===== config.mk =====
export PLATFORM = asap7
export DESIGN_NAME = csa_accumulator_flat
export DESIGN_NICKNAME = d
export VERILOG_FILES = /design/src/rtl/csa_accumulator_if.sv /design/src/rtl/csa_accumulator.sv /design/src/flat_wrapper.sv
export SDC_FILE = /design/constraint.sdc
export NUM_CORES = 1
export LEC_CHECK = 0
export ABC_CLOCK_PERIOD_IN_PS = 195
export BUFFER_PORTS_ARGS = -buffer_cell BUFx3_ASAP7_75t_R
export CORE_MARGIN = 1
export CORE_UTILIZATION = 39
export CORNER = BC
export CTS_CLUSTER_DIAMETER = 50
export DETAILED_ROUTE_END_ITERATION = 10
export PLACE_DENSITY = 0.68
export SLEW_MARGIN = 20
export SYNTH_ARGS = -nofsm -noshare
export SYNTH_HDL_FRONTEND = slang
export SYNTH_SLANG_ARGS = --single-unit

===== constraint.sdc =====
# times in ps, capacitances in fF
create_clock -name clk -period 195 [get_ports clk]
set_input_delay 19.5 -clock clk [delete_from_list [all_inputs] [get_ports clk]]
set_output_delay 19.5 -clock clk [all_outputs]
set_load 0.5 [all_outputs]

===== src/rtl/csa_accumulator_if.sv =====
// Operand stream in, resolved group result out, both valid/ready.
// The accumulator takes the slave side; the source/sink takes the master side.
interface csa_accumulator_if #(
  parameter int N     = 4,
  parameter int ACC_W = 8
);
  logic             in_valid;
  logic             in_ready;
  logic [N-1:0]     in_data;
  logic             in_last;
  logic             out_valid;
  logic             out_ready;
  logic [ACC_W-1:0] out_sum;
  logic [4:0]       out_count;
  logic             out_ovf;

  modport master (
    output in_valid, in_data, in_last, out_ready,
    input  in_ready, out_valid, out_sum, out_count, out_ovf
  );

  modport slave (
    input  in_valid, in_data, in_last, out_ready,
    output in_ready, out_valid, out_sum, out_count, out_ovf
  );
endinterface


===== src/rtl/csa_accumulator.sv =====
// Streaming group accumulator: 3:2 carry-save fold per beat, then a resolve to one sum.
// Build macro CSA_ACC_FAST_RESOLVE_EN selects a one-cycle full-adder resolve instead of bit-serial.
module csa_accumulator #(
  parameter int N       = 4,
  parameter int ACC_W   = 8,
  parameter int MAX_OPS = 17
) (
  input  logic               clk,
  input  logic               rst,
  csa_accumulator_if.slave   bus
);

  typedef enum logic [1:0] {ACCUM, RESOLVE, DONE} state_t;

  state_t           state_q;
  logic [ACC_W-1:0] s_q, c_q, res_q;
  logic [ACC_W-1:0] x, s_d, c_d;
  logic [4:0]       cnt_q, cnt_d;
  logic             ovf_q, ovf_d;
  logic             accept;

`ifndef CSA_ACC_FAST_RESOLVE_EN
  localparam int IW = (ACC_W > 1) ? $clog2(ACC_W) : 1;
  logic [IW-1:0] i_q;
  logic          k_q;
  logic          s_bit, c_bit;

  assign s_bit = s_q[i_q];
  assign c_bit = c_q[i_q];
`endif

  assign x = ACC_W'(bus.in_data);

  // Carry-save compression: the carry vector is shifted up one bit and its top bit dropped.
  assign c_d[0] = 1'b0;
  for (genvar gi = 0; gi < ACC_W; gi++) begin : g_csa
    assign s_d[gi] = s_q[gi] ^ c_q[gi] ^ x[gi];
    if (gi > 0) begin : g_carry
      assign c_d[gi] = (s_q[gi-1] & c_q[gi-1]) | (s_q[gi-1] & x[gi-1]) | (c_q[gi-1] & x[gi-1]);
    end
  end

  assign cnt_d = (cnt_q == 5'd31) ? cnt_q : cnt_q + 5'd1;
  assign ovf_d = ovf_q | (32'(cnt_q) >= 32'(MAX_OPS));

  // Reset gates in_ready so nothing is taken while the block is held.
  assign bus.in_ready  = (state_q == ACCUM) && !rst;
  assign accept        = bus.in_valid && bus.in_ready;
  assign bus.out_valid = (state_q == DONE);
  assign bus.out_sum   = res_q;
  assign bus.out_count = cnt_q;
  assign bus.out_ovf   = ovf_q;

  always_ff @(posedge clk) begin
    if (rst) begin
      state_q <= ACCUM;
      s_q     <= '0;
      c_q     <= '0;
      res_q   <= '0;
      cnt_q   <= '0;
      ovf_q   <= 1'b0;
`ifndef CSA_ACC_FAST_RESOLVE_EN
      i_q     <= '0;
      k_q     <= 1'b0;
`endif
    end else begin
      case (state_q)
        ACCUM: begin
          if (accept) begin
            s_q   <= s_d;
            c_q   <= c_d;
            cnt_q <= cnt_d;
            ovf_q <= ovf_d;
            if (bus.in_last) begin
              state_q <= RESOLVE;
`ifndef CSA_ACC_FAST_RESOLVE_EN
              i_q     <= '0;
              k_q     <= 1'b0;
`endif
            end
          end
        end
        RESOLVE: begin
`ifdef CSA_ACC_FAST_RESOLVE_EN
          res_q   <= s_q + c_q;
          state_q <= DONE;
`else
          // Result bits enter at the top and shift down; bit 0 lands last.
          res_q <= {s_bit ^ c_bit ^ k_q, res_q[ACC_W-1:1]};
          k_q   <= (s_bit & c_bit) | (s_bit & k_q) | (c_bit & k_q);
          i_q   <= i_q + 1'b1;
          if (i_q == IW'(ACC_W - 1)) begin
            state_q <= DONE;
          end
`endif
        end
        DONE: begin
          if (bus.out_ready) begin
            s_q     <= '0;
            c_q     <= '0;
            cnt_q   <= '0;
            ovf_q   <= 1'b0;
            state_q <= ACCUM;
          end
        end
        default: state_q <= ACCUM;
      endcase
    end
  end

endmodule


===== src/flat_wrapper.sv =====
// flat-port wrapper written by rule: the top's interface ports become plain ports
module csa_accumulator_flat 
#(
  parameter int N       = 4,
  parameter int ACC_W   = 8,
  parameter int MAX_OPS = 17
)
  (clk, rst, bus_in_valid, bus_in_data, bus_in_last, bus_out_ready, bus_in_ready, bus_out_valid, bus_out_sum, bus_out_count, bus_out_ovf);
  csa_accumulator_if #(.N(N), .ACC_W(ACC_W)) bus_i ();
  input  logic clk;
  input  logic rst;
  input wire logic [$bits(bus_i.in_valid)-1:0] bus_in_valid;
  input wire logic [$bits(bus_i.in_data)-1:0] bus_in_data;
  input wire logic [$bits(bus_i.in_last)-1:0] bus_in_last;
  input wire logic [$bits(bus_i.out_ready)-1:0] bus_out_ready;
  output wire logic [$bits(bus_i.in_ready)-1:0] bus_in_ready;
  output wire logic [$bits(bus_i.out_valid)-1:0] bus_out_valid;
  output wire logic [$bits(bus_i.out_sum)-1:0] bus_out_sum;
  output wire logic [$bits(bus_i.out_count)-1:0] bus_out_count;
  output wire logic [$bits(bus_i.out_ovf)-1:0] bus_out_ovf;
  assign bus_i.in_valid = bus_in_valid;
  assign bus_i.in_data = bus_in_data;
  assign bus_i.in_last = bus_in_last;
  assign bus_i.out_ready = bus_out_ready;
  assign bus_in_ready = bus_i.in_ready;
  assign bus_out_valid = bus_i.out_valid;
  assign bus_out_sum = bus_i.out_sum;
  assign bus_out_count = bus_i.out_count;
  assign bus_out_ovf = bus_i.out_ovf;
  csa_accumulator #(.N(N), .ACC_W(ACC_W), .MAX_OPS(MAX_OPS)) u_core (.clk(clk), .rst(rst), .bus(bus_i));
endmodule

==> results.sh, run 1 <==
export IMPL_hold_violations=0
export IMPL_numPortBuffers=24
export IMPL_crit_chain="BUFx3 > NAND2x1 > NOR2x1 > BUFx3"
export IMPL_outcome="completed"
export IMPL_htreeDepth=2
export IMPL_worst_pin_slew_ps=64.0
export IMPL_vias=2003
export IMPL_slowest_stage="DFFHQNx1"
export IMPL_grtUsagem2_pct=13.5
export IMPL_vias_per_cell=6.18
export IMPL_wl_m4_um=44
export IMPL_routed_wl_um=503
export IMPL_cts_root_buffer="BUFx2"
export IMPL_final_antenna_net_count=0
export IMPL_power_density_nw_per_um2=16500
export IMPL_cts_reportedPaths_clkPinSlew_ps=24
export IMPL_worstHoldPathCells=4
export IMPL_multi_input_area_um2=15.4
export IMPL_worstSetupPathType="register to output port"
export IMPL_hpwl_um=391
export IMPL_gp_congestion=0.528
export IMPL_ys_ff_latch=35
export IMPL_layout_min_cycle_time_ps=180
export IMPL_post_drt_wl_per_cell_um=1.55
export IMPL_die_area_um2=111
export IMPL_hold_path_class="primary input to register"
export IMPL_fin_skew_ps=2.89
export IMPL_wl_m3_um=239
export IMPL_io_pin_count=25
export IMPL_cts_buffers=5
export IMPL_antenna_cells=0
export IMPL_grt_pass1_vias=1892
export IMPL_critPathLaunchType="register"
export IMPL_grt_setup_unrepaired="false"
export IMPL_period_share_pct=92.2
export IMPL_syn_cell_area_um2=28.4
export IMPL_ff_latch_area_um2=10.2
export IMPL_relSlewSlack_pct=80.0
export IMPL_slew_viol_final=0
export IMPL_final_util_pct=46.8
export IMPL_final_net_count=270
export IMPL_syn_inst=225
export IMPL_instances_no_fill=324
export IMPL_postCtsHoldBufs=1
export IMPL_grt_pass1_wl_um=846
export IMPL_cts_resized=0
export IMPL_critPathCaptureType="output port"
export IMPL_m3_usage_pct=11.5
export IMPL_p_leak_nw=21.8
export IMPL_cts_tree="done"
export IMPL_timing_rr_start="u_core.i_q[0]$_SDFFE_PP0P_"
export IMPL_synth_fp_nets=234
export IMPL_fin_total_pwr_mw=0.550
export IMPL_synth_warnings=1
export IMPL_drcViolationCount=0
export IMPL_rows=31
export IMPL_grt_max_degree=19
export IMPL_crit_top_cell="BUFx3"
export IMPL_fillers=370
export IMPL_syn_avg_cell_area_um2=0.126
export IMPL_min_to="u_core.s_q[0]$_SDFFE_PP0P_"
export IMPL_clock_latency_ps=38
export IMPL_drt_iter0_drc=86
export IMPL_hp_start="bus_in_data[0]"
export IMPL_busiest_layer="M2"
export IMPL_cp_required_ps=176
export IMPL_cap_violations=0
export IMPL_core_um2=71.0
export IMPL_die_width_um=10.5
export IMPL_fin_setup_tns_ps=0
export IMPL_grt_overflow=0
export IMPL_start_util_pct=40.0
export IMPL_wl_m2_um=211
export IMPL_setup_viol=0
export IMPL_drive_gt1_share_pct=37.4
export IMPL_cp_max_fo=10
export IMPL_crit_arrival_ps=160
export IMPL_cp_slowest_stage_delay_ps=44
export IMPL_die_h_um=10.5
export IMPL_r2r_end="u_core.k_q$_SDFFE_PP0P_"
export IMPL_track_usage_pct=5.89
export IMPL_syn_to_final_growth_pct=17.2
export IMPL_postCtsSetupBuffers=0
export IMPL_vdd_drop_max_mv=3.67
export IMPL_reg2reg_slack_ps=19
export IMPL_synth_cell_types=31
export IMPL_cts_sinks=35
export IMPL_place_inst=315
export IMPL_cts_path_max_buffers=2
export IMPL_grt_util_m4_pct=2.50
export IMPL_yosysSeqAreaShare_pct=36.0
export IMPL_dr_pass1_iters=4
export IMPL_fmax_ghz=5.56
export IMPL_rr_worst_depth=7
-- how the worst max path moves through the flow --
stage                     depth (start not counted)  slack (ps)                                  to                      startpoint
after floorplan                                   7          21  u_core.bus.out_sum[7]$_SDFFE_PP0P_      u_core.i_q[0]$_SDFFE_PP0P_
after global placement                            7          18             u_core.k_q$_SDFFE_PP0P_      u_core.i_q[0]$_SDFFE_PP0P_
after detailed placement                          7          15             u_core.k_q$_SDFFE_PP0P_      u_core.i_q[0]$_SDFFE_PP0P_
after global routing                              3           7                        bus_in_ready  u_core.state_q[0]$_SDFFE_PP0P_
final                                             4          15                        bus_in_ready  u_core.state_q[1]$_SDFFE_PP0P_
after CTS                                         4          14                        bus_in_ready  u_core.state_q[1]$_SDFFE_PP0P_
-- cell families after synthesis --
group	synth area share (%)
buffers and inverters	9.72
xor gates and xnor gates	2.26
adders and majority gates	1.39
DFF	36.0
AOI/OAI and AO/OA	29.2
and+or+nand+nor	21.4
-- layout make-up --
cell class              instances  share of cell area [%]
clock buffers                   8                    2.24
inverters                      35                    4.74
multi-input cells             145                    46.3
flip-flops and latches         35                    30.7
well taps                      62                    5.44
repair buffers                 39                    10.6
-- sequential cells by signal, summed over array words and instances, names as in the netlist --
register / flops
u_core.c_q: 7
u_core.state_q: 2
u_core.bus.out_sum: 8
u_core.i_q: 3
u_core.k_q: 1
u_core.s_q: 8
u_core.bus.out_count: 5
u_core.bus.out_ovf: 1
-- synth_stat cells --
cell | number | area [um^2]
DFFHQNx1 | 35 | 10.2
INVx1 | 34 | 1.49
AO21x1 | 17 | 1.49
NAND2x1 | 16 | 1.40
OA21x2 | 16 | 1.63
OA211x2 | 14 | 1.63
NOR2x1 | 11 | 0.962
OR3x1 | 11 | 0.962
AND2x2 | 10 | 0.875
AND3x1 | 8 | 0.700
AOI211x1 | 6 | 1.05
AOI21x1 | 6 | 0.700
AND4x1 | 5 | 0.510
OR4x1 | 5 | 0.510
OAI21x1 | 4 | 0.467
XNOR2x2 | 4 | 0.642
BUFx2 | 3 | 0.219
MAJx2 | 3 | 0.394
AOI22x1 | 2 | 0.292
BUFx3 | 2 | 0.175
BUFx4f | 2 | 0.233
BUFx6f | 2 | 0.292
AO221x1 | 1 | 0.146
AO31x2 | 1 | 0.233
AO32x1 | 1 | 0.117
BUFx12f | 1 | 0.262
INVx4 | 1 | 0.0875
NOR3x1 | 1 | 0.160
OA221x2 | 1 | 0.233
OA22x2 | 1 | 0.146
OAI22x1 | 1 | 0.146
-- layout by cell type, fill, tap and decap left out, types with 10 or more instances in the layout --
cell type	n
DFFHQNx1	35
NOR2x1	11
BUFx3	36
AO21x1	17
OA21x2	16
NAND2x1	16
INVx1	34
OR3x1	11
AND2x2	10
OA211x2	14
-- metrics by stage --
step	setup WS, ps	instance area (um^2)	hold WS, ps
floorplan	20.5	28.4	26.5
global placement	17.6	32.4	36.2
detailed placement	14.8	32.4	37.0
CTS	13.7	33.2	4.35
global route	7.36	33.2	3.89
finish	15.3	33.2	5.20
-- worst max-delay path: cells and delay by family, from the launching register on --
family / cells / cell delay [ps]
and+or+nand+nor: 2 / 36
buffers and inverters: 2 / 42
DFF: 1 / 44
-- metal layers --
layer  up-vias  share of wire, %
M1         846                 -
M2        1054                42
M3          90                48
M4          13               8.7
M5           0               1.6
M6           0                 0
M7           -                 0
-- power by group --
group / leakage, nW / switching (mW) / internal, mW
registers: 5.75 / 0.00513 / 0.279
logic: 15.6 / 0.0463 / 0.0456
clock network: 0.533 / 0.0914 / 0.0821
No activity file was read; power rests on OpenSTA's default activity.
==> inputs of run 2 (changes only) <==
--- a/config.mk
+++ b/config.mk
@@ -12,7 +12,8 @@
 export CORNER = BC
 export CTS_CLUSTER_DIAMETER = 50
 export DETAILED_ROUTE_END_ITERATION = 10
-export PLACE_DENSITY = 0.68
+export PLACE_DENSITY = 0.57
+export REMOVE_ABC_BUFFERS = 1
 export SLEW_MARGIN = 20
 export SYNTH_ARGS = -nofsm -noshare
 export SYNTH_HDL_FRONTEND = slang
==> run 2 against run 1 <==
Net effect:
- sequential share of layout area hardly changed
- first-iteration DRC count shrank 70%
- sequential power is essentially flat
- critical path depth is the same
- clock power decreased by 8%
- combinational power shrank 0.7%
- total power shrank 2.6%
- non-clock buffer count unchanged
- global-route usage grew 0.18 points
- fmax is 3.4% lower
- worst hold slack better by 0.18 ps
- via count rose by 0.95%
- critical path type unchanged
- largest cell class unchanged
==> results.sh, run 2 (synthesis gave the netlist of run 1 again) <==
export IMPL_grt_setup_unrepaired="false"
export IMPL_layout_min_cycle_time_ps=186
export IMPL_rr_worst_depth=7
export IMPL_die_h_um=10.5
export IMPL_die_area_um2=111
export IMPL_core_um2=71.0
export IMPL_hold_violations=0
export IMPL_grt_pass1_vias=1869
export IMPL_gp_congestion=0.514
export IMPL_cts_sinks=35
export IMPL_worst_pin_slew_ps=63.3
export IMPL_start_util_pct=40.0
export IMPL_cap_violations=0
export IMPL_hold_path_class="primary input to register"
export IMPL_timing_rr_start="u_core.i_q[0]$_SDFFE_PP0P_"
export IMPL_clock_latency_ps=39
export IMPL_routed_wl_um=517
export IMPL_htreeDepth=2
export IMPL_post_drt_wl_per_cell_um=1.60
export IMPL_final_cell_mix="BUFx3, INVx1, DFFHQNx1, AO21x1"
export IMPL_drive_gt1_share_pct=37.8
export IMPL_setup_viol=0
export IMPL_slew_viol_final=0
export IMPL_vdd_drop_max_mv=3.19
export IMPL_vias_per_cell=6.24
export IMPL_critPathLaunchType="register"
export IMPL_io_pin_count=25
export IMPL_antenna_cells=0
export IMPL_wl_m2_um=226
export IMPL_vias=2022
export IMPL_cts_root_buffer="BUFx2"
export IMPL_grt_pass1_wl_um=856
export IMPL_drcViolationCount=0
export IMPL_fillers=396
export IMPL_wl_m4_um=43
export IMPL_setup_ws_ps=8.93
export IMPL_period_share_pct=95.4
export IMPL_final_common_cell="BUFx3"
export IMPL_cts_tree="done"
export IMPL_hpwl_um=402
export IMPL_drt_iter0_drc=26
export IMPL_syn_to_final_growth_pct=17.2
export IMPL_fin_skew_ps=3.80
export IMPL_place_inst=315
export IMPL_cp_required_ps=176
export IMPL_fin_total_pwr_mw=0.535
export IMPL_wl_m3_um=236
export IMPL_hp_start="bus_in_data[0]"
export IMPL_final_net_count=270
export IMPL_dr_pass1_iters=3
export IMPL_critPathCaptureType="output port"
export IMPL_relSlewSlack_pct=80.2
export IMPL_track_usage_pct=6.07
export IMPL_grt_max_degree=19
export IMPL_cts_path_max_buffers=2
export IMPL_crit_end="bus_in_ready"
export IMPL_final_antenna_net_count=0
export IMPL_instances_no_fill=324
export IMPL_r2r_end="u_core.bus.out_sum[7]$_SDFFE_PP0P_"
export IMPL_numPortBuffers=24
export IMPL_power_density_nw_per_um2=16100
export IMPL_startpoint="u_core.state_q[0]$_SDFFE_PP0P_"
export IMPL_p_leak_nw=21.9
export IMPL_final_util_pct=46.8
export IMPL_fmax_ghz=5.37
export IMPL_cp_max_fo=9
export IMPL_die_width_um=10.5
export IMPL_worstSetupPathType="register to output port"
export IMPL_pre_cts_slack_ps=15.3
export IMPL_outcome="completed"
export IMPL_reg2reg_slack_ps=17
export IMPL_fin_setup_tns_ps=0
export IMPL_grt_overflow=0
export IMPL_rows=31
export IMPL_cts_reportedPaths_clkPinSlew_ps=24
export IMPL_cts_buffers=5
export IMPL_crit_arrival_ps=167
run 2: layout make-up:
| class | count | area (um^2) | share of cell area, % |
|---|---|---|---|
| Sequential cell | 35 | 10.2 | 30.7 |
| Tap cell | 62 | 1.81 | 5.44 |
| Timing Repair Buffer | 39 | 3.57 | 10.7 |
| Multi-Input combinational cell | 145 | 15.4 | 46.3 |
| Clock buffer | 8 | 0.671 | 2.02 |
| Inverter | 35 | 1.57 | 4.74 |
run 2: power by group:
part / internal [mW] / total (mW) / switching (mW) / leakage (nW)
Sequential: 0.280 / 0.285 / 0.00534 / 5.79
Clock: 0.0656 / 0.159 / 0.0936 / 0.435
Combinational: 0.0452 / 0.0913 / 0.0461 / 15.7
run 2: how the worst min path moves through the flow:
stage                                 endpoint  slack (ps)  cells after the start
5_1_grt             u_core.s_q[0]$_SDFFE_PP0P_           4                      4
3_5_place_dp   u_core.bus.out_ovf$_SDFFE_PP0P_          36                      1
4_1_cts             u_core.s_q[0]$_SDFFE_PP0P_           5                      4
3_3_place_gp   u_core.bus.out_ovf$_SDFFE_PP0P_          36                      1
6_report            u_core.s_q[0]$_SDFFE_PP0P_           5                      4
2_1_floorplan       u_core.i_q[1]$_SDFFE_PP0P_          14                      1
run 2: critical path: stages, from the launching register on:
cell and delay [ps]:
DFFHQNx2 60, NAND2x1 24, NOR2x1 13, BUFx3 18
BUFx3 13
run 2: metrics by stage:
step	hold slack (ps)	cell area, um^2
after global routing	4.42	33.2
final	5.38	33.2
after global placement	36.0	32.4
after floorplan	14.2	27.2
after detailed placement	36.4	32.4
after CTS	4.63	33.2
run 2: what timing repair did:
action	4_1_cts	5_1_grt
endpoints found under the hold margin	1	0
endpoints found under the setup margin	0	1
setup buffers	0	0
hold buffers	1	0
resized for setup	0	2
run 2: layer usage:
metal / track usage, % / part of all wire (%) / vias to the layer above
M6: 0 / 0 / 0
M5: 1.64 / 1.9 / 0
M7: 0 / 0 / -
M4: 2.35 / 8.3 / 15
M1: - / - / 846
M3: 11.5 / 46 / 69
M2: 14.1 / 44 / 1092
==> inputs of run 3 (changes only) <==
--- a/config.mk
+++ b/config.mk
@@ -7,12 +7,14 @@
 export LEC_CHECK = 0
 export ABC_CLOCK_PERIOD_IN_PS = 195
 export BUFFER_PORTS_ARGS = -buffer_cell BUFx3_ASAP7_75t_R
+export CELL_PAD_IN_SITES_DETAIL_PLACEMENT = 1
+export CELL_PAD_IN_SITES_GLOBAL_PLACEMENT = 1
 export CORE_MARGIN = 1
 export CORE_UTILIZATION = 39
 export CORNER = BC
 export CTS_CLUSTER_DIAMETER = 50
 export DETAILED_ROUTE_END_ITERATION = 10
-export PLACE_DENSITY = 0.57
+export PLACE_DENSITY = 0.69
 export REMOVE_ABC_BUFFERS = 1
 export SLEW_MARGIN = 20
 export SYNTH_ARGS = -nofsm -noshare
==> run 3 against run 2 <==
Net effect:
- combinational power rose by 2.8%
- fmax fell by 0.71%
- worst hold slack improved by 0.067 ps
- non-clock buffer count rose by 3
- sequential power barely moved
- via count rose by 2.2%
- critical path depth rose by 1
- final area rose by 0.83%
- largest cell class unchanged
- highest routed layer unchanged
==> results.sh, run 3 (synthesis gave the netlist of run 1 again) <==
export IMPL_period_share_pct=96.1
export IMPL_worst_path_buf_inv=3
export IMPL_cts_tree="done"
export IMPL_hpwl_um=436
export IMPL_drcViolationCount=0
export IMPL_cap_violations=0
export IMPL_grt_pass1_vias=1938
export IMPL_final_common_cell="BUFx3"
export IMPL_relSlewSlack_pct=83.1
export IMPL_drt_iter0_drc=68
export IMPL_post_drt_wl_per_cell_um=1.71
export IMPL_cp_required_ps=176
export IMPL_final_net_count=273
export IMPL_track_usage_pct=6.50
export IMPL_vdd_drop_max_mv=5.24
export IMPL_grt_overflow=0
export IMPL_dr_pass1_iters=3
export IMPL_outcome="completed"
export IMPL_power_density_nw_per_um2=16500
export IMPL_die_area_um2=111
export IMPL_seqPwrFrac_pct=51.5
export IMPL_ff_latch_area_um2=10.2
export IMPL_switching_power_mw=0.145
export IMPL_postCtsSetupBuffers=0
export IMPL_grt_setup_unrepaired="false"
export IMPL_rows=31
export IMPL_critPathCaptureType="output port"
export IMPL_drive_gt1_share_pct=38.5
export IMPL_gp_congestion=0.517
export IMPL_final_area_um2=33.5
export IMPL_critPathLaunchType="register"
export IMPL_htreeDepth=2
export IMPL_cts_reportedPaths_clkPinSlew_ps=24
export IMPL_crit_top_cell="BUFx3"
export IMPL_vias=2066
export IMPL_final_util_pct=47.2
export IMPL_p_leak_nw=22.2
export IMPL_dpl_cell_area_um2=32.7
export IMPL_crit_chain="BUFx3 > NAND2x1 > NOR2x1 > BUFx3 > BUFx3"
export IMPL_io_pin_count=25
export IMPL_antenna_cells=0
export IMPL_layout_min_cycle_time_ps=187
export IMPL_fin_skew_ps=3.92
export IMPL_pwr_share_comb_pct=17.0
export IMPL_clock_power_share_pct=31.5
export IMPL_cp_slowest_stage_delay_ps=44
export IMPL_worstSetupPathType="register to output port"
export IMPL_crit_arrival_ps=168
export IMPL_worst_pin_slew_ps=54.2
export IMPL_hold_path_class="primary input to register"
export IMPL_fillers=490
export IMPL_numPortBuffers=24
export IMPL_final_antenna_net_count=0
export IMPL_cts_buffers=5
export IMPL_setup_viol=0
export IMPL_cts_root_buffer="BUFx2"
export IMPL_multi_input_area_um2=15.4
export IMPL_final_cell_mix="BUFx3, INVx1, DFFHQNx1, AO21x1"
export IMPL_syn_to_final_growth_pct=18.2
export IMPL_cp_max_fo=10
export IMPL_slew_viol_final=0
export IMPL_core_um2=71.0
export IMPL_start_util_pct=40.0
export IMPL_vias_per_cell=6.32
export IMPL_power_internal_mw=0.408
export IMPL_crit_family="buffers and inverters"
export IMPL_cts_path_max_buffers=2
export IMPL_slowest_stage="DFFHQNx1"
export IMPL_hold_violations=0
export IMPL_p_sw_share_pct=26.2
export IMPL_die_h_um=10.5
export IMPL_die_width_um=10.5
export IMPL_clock_latency_ps=39
export IMPL_grt_pass1_wl_um=915
export IMPL_cts_sinks=35
export IMPL_routed_wl_um=559
export IMPL_fmax_ghz=5.34
export IMPL_grt_max_degree=19
run 3: cell types whose count changed in the layout (fill, tap and decap cells not counted), sizes merged:
cell and delta:
BUF +3
run 3: metal layers:
layer  share of wire, %  routed length (um)  up-vias  global-route usage [%]
M1                    -                   -      852                       -
M2                   42                 237     1134                    15.0
M3                   49                 273       68                    12.8
M4                  6.8                  38       12                    2.28
M5                  1.6                   9        0                    1.49
M6                    0                   0        0                       0
M7                    0                   0        -                       0
run 3: layout make-up:
| type | instances | share of cell area, % |
|---|---|---|
| multi-input cells | 145 | 45.9 |
| well taps | 62 | 5.39 |
| flip-flops and latches | 35 | 30.5 |
| clock buffers | 8 | 2.22 |
| inverters | 35 | 4.70 |
| repair buffers | 42 | 11.3 |
run 3: worst min-delay path: stages:
cell	delay [ps]
BUFx3	10
INVx1	9
OAI21x1	7
AND3x1	12
run 3: power by group through the flow:
stage | Clock [mW] | Combinational [mW] | Sequential (mW)
3_5_place_dp | 0 | 0.0937 | 0.296
3_3_place_gp | 0 | 0.0934 | 0.296
4_1_cts | 0.179 | 0.0944 | 0.285
6_report | 0.174 | 0.0939 | 0.285
2_1_floorplan | 0 | 0.0588 | 0.298
5_1_grt | 0.185 | 0.0987 | 0.286
run 3: what timing repair did:
item,CTS,global route
gates resized for setup,0,1
setup endpoints to repair,0,1
hold buffers,1,0
endpoints found under the hold margin,1,0
run 3: path summary, 6_finish.rpt:
kind	start	to	slack, ps	depth (start not counted)
worst max-delay path	u_core.state_q[1]$_SDFFE_PP0P_	bus_in_ready	8	5
worst min-delay path	bus_in_data[0]	u_core.s_q[0]$_SDFFE_PP0P_	5	4
worst max register to register	u_core.i_q[0]$_SDFFE_PP0P_	u_core.bus.out_sum[7]$_SDFFE_PP0P_	17	7
worst min register to register	u_core.bus.out_ovf$_SDFFE_PP0P_	u_core.bus.out_ovf$_SDFFE_PP0P_	37	1
run 3: stage by stage:
step | power, mW | worst slack, ps | hold WS (ps) | std cells | setup TNS (ps)
2_1_floorplan | 0.357 | -16.3 | 14.2 | 215 | -71.0
4_1_cts | 0.558 | 3.95 | 3.49 | 327 | 0
3_5_place_dp | 0.390 | 14.8 | 36.7 | 318 | 0
6_report | 0.553 | 7.60 | 5.44 | 327 | 0
3_3_place_gp | 0.389 | 17.3 | 36.2 | 318 | 0
5_1_grt | 0.569 | 0.848 | 4.13 | 327 | 0
